## src/rtl/fx_pkg.sv

```systemverilog
// Shared definitions for the FX writeback slice: unit codes, XER bit map, FIFO entry record.
// Latency: n/a (types and constants only).
// Backpressure: n/a.
package fx_pkg;

    // Functional unit codes carried with every result
    localparam logic [1:0] UNIT_FX = 2'd0;
    localparam logic [1:0] UNIT_LS = 2'd1;
    localparam logic [1:0] UNIT_BR = 2'd2;
    localparam logic [1:0] UNIT_CR = 2'd3;

    // Architected XER bit positions
    localparam int XER_SO   = 32;
    localparam int XER_OV   = 33;
    localparam int XER_CA   = 34;
    localparam int XER_OV32 = 44;
    localparam int XER_CA32 = 45;

    // One buffered FX result; cr_bits is {LT, GT, EQ}, the fourth CR bit is never stored
    typedef struct packed {
        logic        r1_en;
        logic [5:0]  r1_addr;
        logic [63:0] r1_val;
        logic        r2_en;
        logic [5:0]  r2_addr;
        logic [63:0] r2_val;
        logic        cr_en;
        logic [2:0]  cr_bits;
        logic        xer_en;
        logic        ov;
        logic        ca;
        logic        ov32;
        logic        ca32;
    } fx_entry_t;

    // An entry needs two register-file cycles only when both GPR writes are requested
    function automatic logic is_dual(input fx_entry_t e);
        return e.r1_en & e.r2_en;
    endfunction

endpackage

```

## src/rtl/fx_wb_fifo.sv

```systemverilog
// Circular buffer of FX results with registered count, head visible combinationally.
// Latency: an entry pushed at edge k is at the head after edge k when the buffer was empty.
// Backpressure: caller must not push when full or pop when empty; full/empty come from flops.
module fx_wb_fifo import fx_pkg::*; #(
    parameter int DEPTH = 4
) (
    input  logic      clock_i,
    input  logic      reset_i,
    input  logic      push_vld,
    input  fx_entry_t push_dat,
    input  logic      pop_vld,
    output fx_entry_t head_dat,
    output logic      full,
    output logic      empty
);

    localparam int PW = $clog2(DEPTH);
    localparam int CW = PW + 1;

    fx_entry_t         mem [DEPTH];
    logic [PW-1:0]     wr_ptr;
    logic [PW-1:0]     rd_ptr;
    logic [CW-1:0]     count;

    assign head_dat = mem[rd_ptr];
    assign full     = (count == CW'(DEPTH));
    assign empty    = (count == '0);

    // Storage is data-only and needs no reset; validity is tracked by count
    always_ff @(posedge clock_i) begin
        if (push_vld) mem[wr_ptr] <= push_dat;
    end

    // Pointers wrap naturally because DEPTH is a power of two; push+pop leaves count unchanged
    always_ff @(posedge clock_i or negedge reset_i) begin
        if (!reset_i) begin
            wr_ptr <= '0;
            rd_ptr <= '0;
            count  <= '0;
        end else begin
            if (push_vld) wr_ptr <= wr_ptr + 1'b1;
            if (pop_vld)  rd_ptr <= rd_ptr + 1'b1;
            case ({push_vld, pop_vld})
                2'b10:   count <= count + 1'b1;
                2'b01:   count <= count - 1'b1;
                default: count <= count;
            endcase
        end
    end

endmodule

```

## src/rtl/fx_writeback.sv

```systemverilog
// Buffers FX results and serialises their GPR writes onto one register-file port, updating XER/CR0.
// Latency: first write appears on the registered outputs one cycle after acceptance; 1 or 2 cycles per entry.
// Backpressure: ready_o low when the buffer is full; a matching result offered while full is dropped and flagged.
module fx_writeback import fx_pkg::*; #(
    parameter int         FIFO_DEPTH = 4,
    parameter logic [1:0] FXUnitCode = UNIT_FX
) (
    input  logic        clock_i,
    input  logic        reset_i,
    input  logic        fxValid_i,
    input  logic [1:0]  functionalUnitCode_i,
    input  logic        reg1WritebackEnable_i,
    input  logic        reg2WritebackEnable_i,
    input  logic [5:0]  reg1WritebackAddress_i,
    input  logic [5:0]  reg2WritebackAddress_i,
    input  logic [63:0] reg1WritebackVal_i,
    input  logic [63:0] reg2WritebackVal_i,
    input  logic        conditionRegWriteEnable_i,
    input  logic [3:0]  conditionRegisterBits_i,
    input  logic        xerWriteEnable_i,
    input  logic        ov_i,
    input  logic        ca_i,
    input  logic        ov32_i,
    input  logic        ca32_i,
    output logic        ready_o,
    output logic        rfWriteEnable_o,
    output logic [5:0]  rfWriteAddress_o,
    output logic [63:0] rfWriteVal_o,
    output logic        crWriteEnable_o,
    output logic [3:0]  cr0_o,
    output logic [63:0] xer_o,
    output logic        dropError_o
);

    typedef enum logic [1:0] {IDLE, WR1, WR2} wb_state_t;

    wb_state_t state;
    logic      need_wr2;
    fx_entry_t in_dat;
    fx_entry_t head_dat;
    logic      full, empty;
    logic      unit_hit, push_vld, pop_vld;
    logic      launch_wr1, launch_wr2;
    logic      so_q, ov_q, ca_q, ov32_q, ca32_q, so_next;
    logic      cr_spare_unused;

    assign cr_spare_unused = conditionRegisterBits_i[0];

    assign unit_hit = fxValid_i && (functionalUnitCode_i == FXUnitCode);
    assign push_vld = unit_hit && !full;
    assign ready_o  = !full;

    // Pack the incoming result into a buffer entry
    always_comb begin
        in_dat         = '0;
        in_dat.r1_en   = reg1WritebackEnable_i;
        in_dat.r1_addr = reg1WritebackAddress_i;
        in_dat.r1_val  = reg1WritebackVal_i;
        in_dat.r2_en   = reg2WritebackEnable_i;
        in_dat.r2_addr = reg2WritebackAddress_i;
        in_dat.r2_val  = reg2WritebackVal_i;
        in_dat.cr_en   = conditionRegWriteEnable_i;
        in_dat.cr_bits = conditionRegisterBits_i[3:1];
        in_dat.xer_en  = xerWriteEnable_i;
        in_dat.ov      = ov_i;
        in_dat.ca      = ca_i;
        in_dat.ov32    = ov32_i;
        in_dat.ca32    = ca32_i;
    end

    fx_wb_fifo #(.DEPTH(FIFO_DEPTH)) u_fifo (
        .clock_i  (clock_i),
        .reset_i  (reset_i),
        .push_vld (push_vld),
        .push_dat (in_dat),
        .pop_vld  (pop_vld),
        .head_dat (head_dat),
        .full     (full),
        .empty    (empty)
    );

    // Choose what the next edge launches; an entry is popped on the edge that launches its last write
    always_comb begin
        launch_wr1 = 1'b0;
        launch_wr2 = 1'b0;
        pop_vld    = 1'b0;
        if (state == WR1 && need_wr2) begin
            launch_wr2 = 1'b1;
            pop_vld    = 1'b1;
        end else if (!empty) begin
            launch_wr1 = 1'b1;
            pop_vld    = !is_dual(head_dat);
        end
        so_next = so_q | (head_dat.xer_en & head_dat.ov);
    end

    // Drain FSM with registered register-file, XER and CR0 outputs
    always_ff @(posedge clock_i or negedge reset_i) begin
        if (!reset_i) begin
            state            <= IDLE;
            need_wr2         <= 1'b0;
            rfWriteEnable_o  <= 1'b0;
            rfWriteAddress_o <= '0;
            rfWriteVal_o     <= '0;
            crWriteEnable_o  <= 1'b0;
            cr0_o            <= '0;
            so_q             <= 1'b0;
            ov_q             <= 1'b0;
            ca_q             <= 1'b0;
            ov32_q           <= 1'b0;
            ca32_q           <= 1'b0;
        end else begin
            rfWriteEnable_o <= 1'b0;
            crWriteEnable_o <= 1'b0;
            if (launch_wr2) begin
                state            <= WR2;
                need_wr2         <= 1'b0;
                rfWriteEnable_o  <= 1'b1;
                rfWriteAddress_o <= head_dat.r2_addr;
                rfWriteVal_o     <= head_dat.r2_val;
            end else if (launch_wr1) begin
                state    <= WR1;
                need_wr2 <= is_dual(head_dat);
                if (head_dat.r1_en) begin
                    rfWriteEnable_o  <= 1'b1;
                    rfWriteAddress_o <= head_dat.r1_addr;
                    rfWriteVal_o     <= head_dat.r1_val;
                end else if (head_dat.r2_en) begin
                    rfWriteEnable_o  <= 1'b1;
                    rfWriteAddress_o <= head_dat.r2_addr;
                    rfWriteVal_o     <= head_dat.r2_val;
                end
                if (head_dat.xer_en) begin
                    so_q   <= so_next;
                    ov_q   <= head_dat.ov;
                    ca_q   <= head_dat.ca;
                    ov32_q <= head_dat.ov32;
                    ca32_q <= head_dat.ca32;
                end
                if (head_dat.cr_en) begin
                    crWriteEnable_o <= 1'b1;
                    cr0_o           <= {head_dat.cr_bits, so_next};
                end
            end else begin
                state    <= IDLE;
                need_wr2 <= 1'b0;
            end
        end
    end

    // Sticky overflow flag, cleared only by reset
    always_ff @(posedge clock_i or negedge reset_i) begin
        if (!reset_i)              dropError_o <= 1'b0;
        else if (unit_hit && full) dropError_o <= 1'b1;
    end

    // Place the XER status flops at their architected bit positions
    always_comb begin
        xer_o           = '0;
        xer_o[XER_SO]   = so_q;
        xer_o[XER_OV]   = ov_q;
        xer_o[XER_CA]   = ca_q;
        xer_o[XER_OV32] = ov32_q;
        xer_o[XER_CA32] = ca32_q;
    end

endmodule

```

## config.mk

```make
export PLATFORM = ihp-sg13g2
export DESIGN_NAME = fx_writeback
export DESIGN_NICKNAME = d
export VERILOG_FILES = /design/src/rtl/fx_pkg.sv /design/src/rtl/fx_wb_fifo.sv /design/src/rtl/fx_writeback.sv
export SDC_FILE = /design/constraint.sdc
export NUM_CORES = 1
export LEC_CHECK = 0
export ABC_AREA = 1
export BUFFER_PORTS_ARGS = -buffer_cell sg13g2_buf_2
export CELL_PAD_IN_SITES_DETAIL_PLACEMENT = 0
export CELL_PAD_IN_SITES_GLOBAL_PLACEMENT = 1
export CORE_MARGIN = 24
export CORE_UTILIZATION = 43
export DETAILED_ROUTE_END_ITERATION = 10
export GPL_TIMING_DRIVEN = 0
export PLACE_DENSITY_LB_ADDON = 0.1
export SLEW_MARGIN = 20
export SYNTH_ARGS = -nofsm -noshare
export SYNTH_HDL_FRONTEND = slang
export SYNTH_SLANG_ARGS = --single-unit
export TNS_END_PERCENT = 20
```

## constraint.sdc

```tcl
create_clock -name clock_i -period 1.2 [get_ports clock_i]
set_input_delay 0.06 -clock clock_i [delete_from_list [all_inputs] [get_ports clock_i]]
set_output_delay 0.06 -clock clock_i [all_outputs]
set_load 0.02 [all_outputs]
```

; Word level (Yosys, flattened, before mapping)
; Memory sizes are Yosys's and may differ from the RTL's.
; Index checks and enable logic that the tools add are counted.
[word_totals]
reg_bits = 92
ram_bits = 604
inputBits = 157
mem_count = 1
[memory_table]
columns = memory, depth, width, rd, rd_clocked_by_memory_dff, write_ports, line
row1 = u_fifo.mem, 4, 151, 1, 0, 1, fx_wb_fifo.sv:20  ; fx_entry_t mem [DEPTH];
[op_classes]
n_addsub = 4
n_eq_ne = 4
n_mux = 27
bitwise = 4
reduce_logical = 14
[ops]
columns = op, count
row1 = $mux 64, 4
row2 = $mux 6, 4
row3 = $mux 1, 17
row4 = $pmux 3 s2, 1
row5 = $reduce_and 3->1, 2
row6 = $add 2x1->2 const B, 2
row7 = $eq 2x1->1 const B, 2
row8 = $logic_and 1x1->1, 4
row9 = $reduce_bool 2->1, 2
row10 = $add 3x1->3 const B, 1
row11 = $eq 3x3->1 const B, 1
row12 = $logic_not 3->1, 1
row13 = $reduce_bool 3->1, 1
row14 = $sub 3x1->3 const B, 1
row15 = $and 1x1->1, 2
row16 = $eq 2x2->1 const B, 1
row17 = $logic_not 1->1, 2
row18 = $logic_not 2->1, 1
row19 = $mux 2, 1
row20 = $reduce_and 2->1, 1
row21 = $not 1->1, 1
row22 = $or 1x1->1, 1

; Depth between registers and ports, before layout
; Gate-level depths: netlist of run 1.
; An unclocked memory read counts as a cell.
[logic_depth]
depth_word = 7
ltp_mapped = 13

; Cells and area by module
; A second synthesis of run 1 with hierarchy kept.
[hier_totals]
cells_unflattened = 3730
area_unflattened_um2 = 63315.0
[by_module_without_submodules]
columns = module, instances, cells_per_inst, area_per_inst_um2, seq_area_each_um2
row1 = fx_wb_fifo, 1, 3001, 53548.1, 29932.2
row2 = fx_writeback, 1, 729, 9766.9, 4164.0

; Worst setup path before layout of run 1
; No wires, ideal clock.
[synth_path]
kind = register -> register
start = register u_fifo.rd_ptr[0]
end = register rfWriteVal_o[37]
setup_time_ps = 124
arrival_ps = 1033
required_time_ps = 1076
path_slack_ps = 43
path_stages_with_launch = 14
path_buffers = 5
synth_period_minus_slack_ps = 1157
path_cell_list = dfrbpq_1 -> buf_8 -> inv_8 -> buf_16 -> nand2_2 -> nor2b_2 -> nor2_2 -> o21ai_1 -> nand2_2 -> buf_8 -> buf_16 -> buf_8 -> nor2_2 -> a21oi_1
[synth_between]
elab_chain_len = 5
word_cells_on_any_way = 7
classes_between = mux (4) / reduce/logical (2) / memory (1)
[synth_lines]
columns = element, line
row1 = from (decl), fx_wb_fifo.sv:22  ; logic [PW-1:0] rd_ptr;
row2 = from (signal assigned), fx_wb_fifo.sv:42  ; if (pop_vld) rd_ptr <= rd_ptr + 1'b1;
row3 = $mem_v2 4x151 *, -
row4 = $mux 64, fx_writeback.sv:128  ; end else if (head_dat.r2_en) begin
row5 = $mux 64, fx_writeback.sv:124  ; if (head_dat.r1_en) begin
row6 = $mux 64, fx_writeback.sv:121  ; end else if (launch_wr1) begin
row7 = $mux 64, fx_writeback.sv:115  ; if (launch_wr2) begin
row8 = to (signal assigned), fx_writeback.sv:120  ; rfWriteVal_o <= head_dat.r2_val;
row9 = to (signal assigned), fx_writeback.sv:127  ; rfWriteVal_o <= head_dat.r1_val;
row10 = to (signal assigned), fx_writeback.sv:131  ; rfWriteVal_o <= head_dat.r2_val;
row11 = to (decl), fx_writeback.sv:28  ; output logic [63:0] rfWriteVal_o,
; Mark *: on every way between the ends. The rest lies on a longest branch, timed or not. The select of a mux whose other input is x is not followed.
; A chain may end at the register's enable or synchronous reset.

; Worst setup path in the final report of run 1
[layout_path]
start = register u_fifo.rd_ptr[0]
end = register rfWriteVal_o[50]
; The elaborated chain is that of the path after synthesis.

==> results of run 1 <==
[layer usage]
| metal | up-vias | share of wire, % | track usage [%] |
|---|---|---|---|
| Metal4 | 3 | 3.3 | 0.377 |
| Metal5 | - | 0.045 | 0 |
| Metal2 | 13600 | 53 | 29.9 |
| Metal1 | 14800 | - | - |
| Metal3 | 653 | 44 | 19.6 |
[critical path, cell delays in order, from the launching register on]
cell and delay [ns]:
sg13g2_dfrbpq_1 0.18, sg13g2_buf_8 0.09, sg13g2_inv_8 0.03, sg13g2_buf_16 0.07
sg13g2_nand2_2 0.04, sg13g2_nor2b_2 0.09, sg13g2_buf_1 0.07, sg13g2_nor3_2 0.09
sg13g2_buf_8 0.12, sg13g2_buf_16 0.09, sg13g2_buf_16 0.09, sg13g2_buf_8 0.08
sg13g2_buf_4 0.13, sg13g2_a21oi_1 0.08, sg13g2_a21oi_1 0.12, sg13g2_a21oi_2 0.07
[final cells by class]
type                       count  area [um^2]  area share (%)
clock buffer                 113         5130            5.96
buffer                       326         6390            7.43
timing repair buffer         800        13500            15.8
inverter                     314         1740            2.02
sequential                   696        34100            39.7
tie                          663         4810            5.60
multi-input combinational   2234        20300            23.6
[cell usage in the layout (no fill, tap or decap)]
cell type,synthesis,routed
sg13g2_o21ai_1,770,770
sg13g2_dfrbpq_1,696,694
sg13g2_nand2_1,766,691
sg13g2_tiehi,1,604
sg13g2_buf_2,69,369
sg13g2_a21oi_1,433,342
sg13g2_inv_1,311,311
sg13g2_buf_16,6,273
sg13g2_buf_8,133,186
sg13g2_buf_1,95,179
sg13g2_dlygate4sd3_1,0,152
sg13g2_a21oi_2,0,91
sg13g2_nand2_2,9,84
sg13g2_buf_4,35,80
sg13g2_a22oi_1,70,70
sg13g2_a21o_1,70,70
sg13g2_nor2_2,26,67
sg13g2_tielo,1,59
sg13g2_nor2_1,60,19
sg13g2_mux2_1,6,6
sg13g2_nor2b_2,3,5
sg13g2_xnor2_1,5,5
sg13g2_nand3_1,5,5
sg13g2_nand2b_1,3,3
sg13g2_inv_8,1,2
sg13g2_nor3_2,2,2
sg13g2_dfrbpq_2,0,2
sg13g2_nand3b_1,1,1
sg13g2_inv_2,1,1
sg13g2_a221oi_1,1,1
sg13g2_nand4_1,1,1
sg13g2_nor3_1,1,1
[metrics by stage]
| stage | cell area [um^2] | cells | setup TNS, ns | hold slack (ns) |
|---|---|---|---|---|
| final | 86000 | 5146 | -113.96 | 0.213 |
| after global routing | 86000 | 5146 | -185.74 | 0.195 |
| after CTS | 82500 | 5099 | -114.97 | 0.184 |
| after detailed placement | 69300 | 4756 | -505.31 | 0.273 |
| after global placement | 67400 | 4483 | -107.48 | 0.272 |
| after floorplan | 65200 | 4245 | 0 | 0.157 |
[cell families after synthesis]
| group | after synthesis |
|---|---|
| muxes | 6 |
| buffers and inverters | 652 |
| xor gates and xnor gates | 5 |
| other | 2 |
| DFF | 696 |
| and+or+nand+nor | 879 |
| AOI/OAI and AO/OA | 1344 |
[timing repair]
| item | 4_1_cts | 5_1_grt |
|---|---|---|
| hold buffers | 152 | 0 |
| setup buffers | 81 | 66 |
| endpoints found under the setup margin | 707 | 696 |
| hold endpoints to repair | 605 | 0 |
| gates resized for setup | 672 | 355 |
| pin swaps | 48 | 47 |
[flip-flops by register name, indices dropped and copies added, names as in the netlist, 2 cells and up]
register          count
cr0_o                 4
rfWriteAddress_o      6
rfWriteVal_o         64
state                 2
u_fifo.count          3
u_fifo.mem          604
u_fifo.rd_ptr         2
u_fifo.wr_ptr         2
[report_power, final]
part	switching, W	internal [W]
logic	0.0226	0.0207
clock network	0.00728	0.0137
registers	0.00369	0.0471
[worst paths after layout]
kind | startpoint | endpoint | slack [ns] | depth (start not counted)
max reg2reg | u_fifo.rd_ptr[0]$_DFFE_PN0P_ | rfWriteVal_o[50]$_DFFE_PN0P_ | -0.36 | 15
min | reset_i | rfWriteVal_o[45]$_DFFE_PN0P_ | 0.21 | 2
min reg2reg | dropError_o$_DFFE_PN0P_ | dropError_o$_DFFE_PN0P_ | 0.28 | 1
max | u_fifo.rd_ptr[0]$_DFFE_PN0P_ | rfWriteVal_o[50]$_DFFE_PN0P_ | -0.36 | 15
min in group clock_i | functionalUnitCode_i[0] | u_fifo.wr_ptr[0]$_DFFE_PN0P_ | 0.24 | 6
max in group asynchronous | reset_i | u_fifo.count[2]$_DFFE_PN0P_ | -0.15 | 6
==> impl_metrics.ini, run 1 <==
[floorplan]
floorplan.initialDensity_pct = 43.6
die_x_um = 423
io-pin-count = 299
die_height_um = 423
dieArea_um2 = 179000
nWellTaps = 0
rows = 98
placeableCoreArea_um2 = 139000

[layout]
finish.net_count = 5296
proportion_of_layout_cells_with_a_drive_suffix_above_1_pct = 22.6
diodes = 0
area_growth_syn_to_layout_pct = 42.3
fill_cells = 6958
utilization_pct = 62.0

[synthesis]
netlist_top_cells_area = sg13g2_dfrbpq_1 56%, sg13g2_o21ai_1 12%, sg13g2_nand2_1 9.2%, sg13g2_a21oi_1 6.5%, sg13g2_buf_8 5.2%
post_synth_most_frequent_cells = 770 x sg13g2_o21ai_1, 766 x sg13g2_nand2_1, 696 x sg13g2_dfrbpq_1, 433 x sg13g2_a21oi_1, 311 x sg13g2_inv_1
post_synth.cell_area_avg_um2 = 16.9
netlist-cell-type-count = 31
syn_inst = 3584
ys.flop_type = sg13g2_dfrbpq_1
mux_cell_area_share_after_synthesis_pct = 0.180
post-synth-top-area-cell = sg13g2_dfrbpq_1
yosys_warning_count = 1
synth-compound-area-share_pct = 20.8
largest_family_of_logic_cells_by_synthesized_area = compound AO/OA/AOI/OAI gates
syn_area_um2 = 60400
post-synth-top-area-fraction_pct = 56.5
ys_seq_elements = 696
post_synthesis_sequential_area_ratio_pct = 56.5
yosysMostFrequentCell = sg13g2_o21ai_1
synth_xor_area_share_pct = 0.120
synthSimpleGateAreaFrac_pct = 10.9

[setup_path]
critical_path_required_ns = 1.42
worst-path-max-fanout = 8
endpoint_class_of_the_critical_path = register
worst-endpoint-arrival_ns = 1.78
critPathLaunchType = register
timing_worst_setup_path_type = reg2reg

[detailed_routing]
detailroute.wirelength.metal4_mm = 5.71
drt-initial-drc-count = 1689
drt_drc_violations_left = 0
wire_per_inst_um = 33.6
vias = 29100
drtPass1Iterations = 5
wl_metal3_mm = 75.4
drt-vias-per-instance = 5.66
wl_metal2_mm = 91.5
route.antenna.remaining_nets = 0
detail_route.wirelength_mm = 173

[timing]
finalHoldViolCount = 0
layout_setup_ws_ns = -0.357
max_freq_ghz = 0.642
grt_setup_unrepaired = yes
setup_viol = 690
post-route-min-period_ns = 1.56
final_min_period_over_clock_period_pct = 130
worstMarginPinSlew_ns = 0.312
timing_max_transition_violations_final = 0
skew_ns = 0.0114
slew-limit-headroom_pct = 87.6
number_of_max_fanout_violations_in_the_final_report = 1

[global_routing]
grt_overflow = 0
grt_max_degree = 17
global_route.usage.total_pct = 12.2
grt_pass1_wl_mm = 243
antenna_found_initial = 0
vias_in_the_first_global_route = 29700

[placement]
dp.final_hpwl_mm = 130
place.gp.congestion = 0.512
placement.io_buffers = 238
dp_slack_ns = -1.44

[status]
status = complete, but fails checks
violations = fanout limit, setup timing

[clock_tree]
clock_tree.buffer_depth = 3
cts_tree = built
number_of_buffers_inserted_during_clock_tree_synthesis = 104
worst_setup_hold_path_clk_slew_ns = 0.02
numClockSinks = 696
clockRootBuffer = sg13g2_buf_16
clock_tree.htree_level_count = 4
worst_skew_late_latency_ns = 0.35

[pwr]
report.power.total_w = 0.115
ir_worst_vdd_v = 0.0329
powerDensity_nw_per_um2 = 1340
leakage_nw = 4050

[hold_path]
worst_hold_path_type = in2async

[flow_run]
max_cap_violations = 0
(Power assumes the default switching activity.)
==> run 2, diff against run 1 <==
CTS_CLUSTER_DIAMETER = 80   (was not set)
SETUP_SLACK_MARGIN = 0.3   (was not set)
==> impl_metrics.ini, run 2 (same netlist as run 1, synthesis figures left out) <==
[global_routing]
groute.layer.metal3.usage_pct = 19.9
antenna_found_initial = 0
metal4_usage_pct = 0.387
top_usage_layer = Metal2
grt_overflow = 0
grt_pass1_wl_mm = 243
global_route.usage.total_pct = 12.2
vias_in_the_first_global_route = 29900
grt_max_degree = 17
grt_util_metal2_pct = 29.5

[timing]
hold-worst-slack_ns = 0.219
timing_max_transition_violations_final = 0
skew_ns = 0.00663
setup_viol = 669
grt_setup_unrepaired = yes
layout_setup_ws_ns = -0.498
worstMarginPinSlew_ns = 0.450
max_freq_ghz = 0.589
slew-limit-headroom_pct = 82.1
finalHoldViolCount = 0
final_min_period_over_clock_period_pct = 142
number_of_max_fanout_violations_in_the_final_report = 1
post-route-min-period_ns = 1.70

[clock_tree]
worst_setup_hold_path_clk_slew_ns = 0.02
numClockSinks = 696
number_of_buffers_inserted_during_clock_tree_synthesis = 106
worst_skew_late_latency_ns = 0.35
clockRootBuffer = sg13g2_buf_16
cts_tree = built
clock_tree.htree_level_count = 4
clock_tree.buffer_depth = 3

[floorplan]
dieArea_um2 = 179000
nWellTaps = 0
floorplan.initialDensity_pct = 43.6
io-pin-count = 299
die_height_um = 423
placeableCoreArea_um2 = 139000
rows = 98
die_x_um = 423

[pwr]
leakage_nw = 4080
powerDensity_nw_per_um2 = 1370
ir_worst_vdd_v = 0.0724

[placement]
place.gp.congestion = 0.529
dp.final_hpwl_mm = 130
placement.io_buffers = 238
dpl_cell_area_um2 = 69900

[hold_path]
worst_hold_path_type = in2reg

[layout]
fill_cells = 7102
largest_reg_flops = 604
diodes = 0
mostFrequentLayoutCell = sg13g2_o21ai_1
area_growth_syn_to_layout_pct = 40.4
utilization_pct = 61.2
final_cell_area_um2 = 84800
proportion_of_layout_cells_with_a_drive_suffix_above_1_pct = 22.1
largest_register = u_fifo.mem
finish.net_count = 5289
most-common-layout-cells = 770 x sg13g2_o21ai_1, 694 x sg13g2_dfrbpq_1, 683 x sg13g2_nand2_1
biggestRegsByFlops = u_fifo.mem: 604 flops, rfWriteVal_o: 64 flops, rfWriteAddress_o: 6 flops

[status]
status = complete, but fails checks
violations = fanout limit, setup timing

[setup_path]
critPathLaunchType = register
worst-path-max-fanout = 5
cp.buffers_inverters = 11
critPathMostFrequentCell = sg13g2_buf_1
timing_worst_setup_path_type = reg2reg
timing.critical_path.slowest_stage_cell = sg13g2_dfrbpq_1
endpoint_class_of_the_critical_path = register
timing.critical_path.cells = buf_8, inv_8, buf_16, buf_16, nand2_2, nor2b_2, nor2_2, buf_1, buf_1, buf_1, buf_1, buf_1, buf_1, buf_2, nand2_2, nand2_2, nand2_2, nand2_2, nor2b_2, nand2_1, nand2_1
worst_path_largest_cell_delay_ns = 0.18
kind_of_cell_adding_the_most_delay_to_the_critical_path = buffers and inverters
worst-endpoint-arrival_ns = 1.93
critical_path_required_ns = 1.43

[detailed_routing]
vias = 29000
wire_per_inst_um = 33.4
drt_drc_violations_left = 0
drtPass1Iterations = 5
route.antenna.remaining_nets = 0
drt-vias-per-instance = 5.64
detail_route.wirelength_mm = 172
drt-initial-drc-count = 1637

[flow_run]
max_cap_violations = 0
[run 2: where the power goes]
group          total [W]  internal, W  switching (W)
combinational     0.0440       0.0213         0.0228
clock             0.0211       0.0138        0.00732
sequential        0.0507       0.0471        0.00360
total              0.116       0.0822         0.0337
[run 2: cell type report]
class / count / area [um^2] / share of cell area, %
Buffer: 338 / 6760 / 7.97
Sequential cell: 696 / 34100 / 40.2
Timing Repair Buffer: 779 / 11900 / 14.0
Inverter: 314 / 1740 / 2.05
Clock inverter: 6 / 45.4 / 0.0535
Tie cell: 663 / 4810 / 5.67
Multi-Input combinational cell: 2234 / 20400 / 24.0
Clock buffer: 114 / 5150 / 6.07
[run 2: worst reg2reg max path: cells and delay by family (launching register included)]
family / cells / stage delay (ns)
flip-flops: 1 / 0.18
buffers and inverters: 11 / 0.75
AND/OR/NAND/NOR: 10 / 0.66
[run 2: worst paths after layout]
kind | startpoint | endpoint | slack [ns] | cells after the start
hold / removal | functionalUnitCode_i[1] | u_fifo.wr_ptr[0]$_DFFE_PN0P_ | 0.22 | 6
hold reg to reg | u_fifo.mem[2][116]$_DFFE_PP_ | u_fifo.mem[2][116]$_DFFE_PP_ | 0.28 | 2
max in group asynchronous | reset_i | rfWriteVal_o[49]$_DFFE_PN0P_ | 0.01 | 5
setup reg to reg | u_fifo.rd_ptr[0]$_DFFE_PN0P_ | u_fifo.count[1]$_DFFE_PN0P_ | -0.50 | 21
setup / recovery | u_fifo.rd_ptr[0]$_DFFE_PN0P_ | u_fifo.count[1]$_DFFE_PN0P_ | -0.50 | 21
min in group asynchronous | reset_i | rfWriteVal_o[44]$_DFFE_PN0P_ | 0.35 | 2
[run 2: routing by layer]
layer,wire length (um),share of wire (%),vias up
Metal5,208,0.12,-
Metal1,-,-,14800
Metal3,76200,44,655
Metal4,6280,3.7,15
Metal2,89000,52,13500
[run 2: repair_timing]
item                                   in CTS  in global routing
setup buffers                              76                 40
hold buffers                              152                  0
endpoints found under the hold margin     605                  0
resized for setup                         554                270
pin swaps                                  49                 55
cloned                                      0                  0
setup endpoints to repair                 759                762
[run 2: per-stage QoR]
step / TNS (ns) / worst slack (ns) / instances / total power (W)
finish: -144.59 / -0.498 / 5144 / 0.116
CTS: -136.34 / -0.446 / 5104 / 0.113
global placement: -82.42 / -0.580 / 4483 / 0.0795
detailed placement: -484.48 / -1.56 / 4756 / 0.0812
global route: -207.87 / -0.597 / 5144 / 0.121
floorplan: 0 / 0.0431 / 4245 / 0.0693
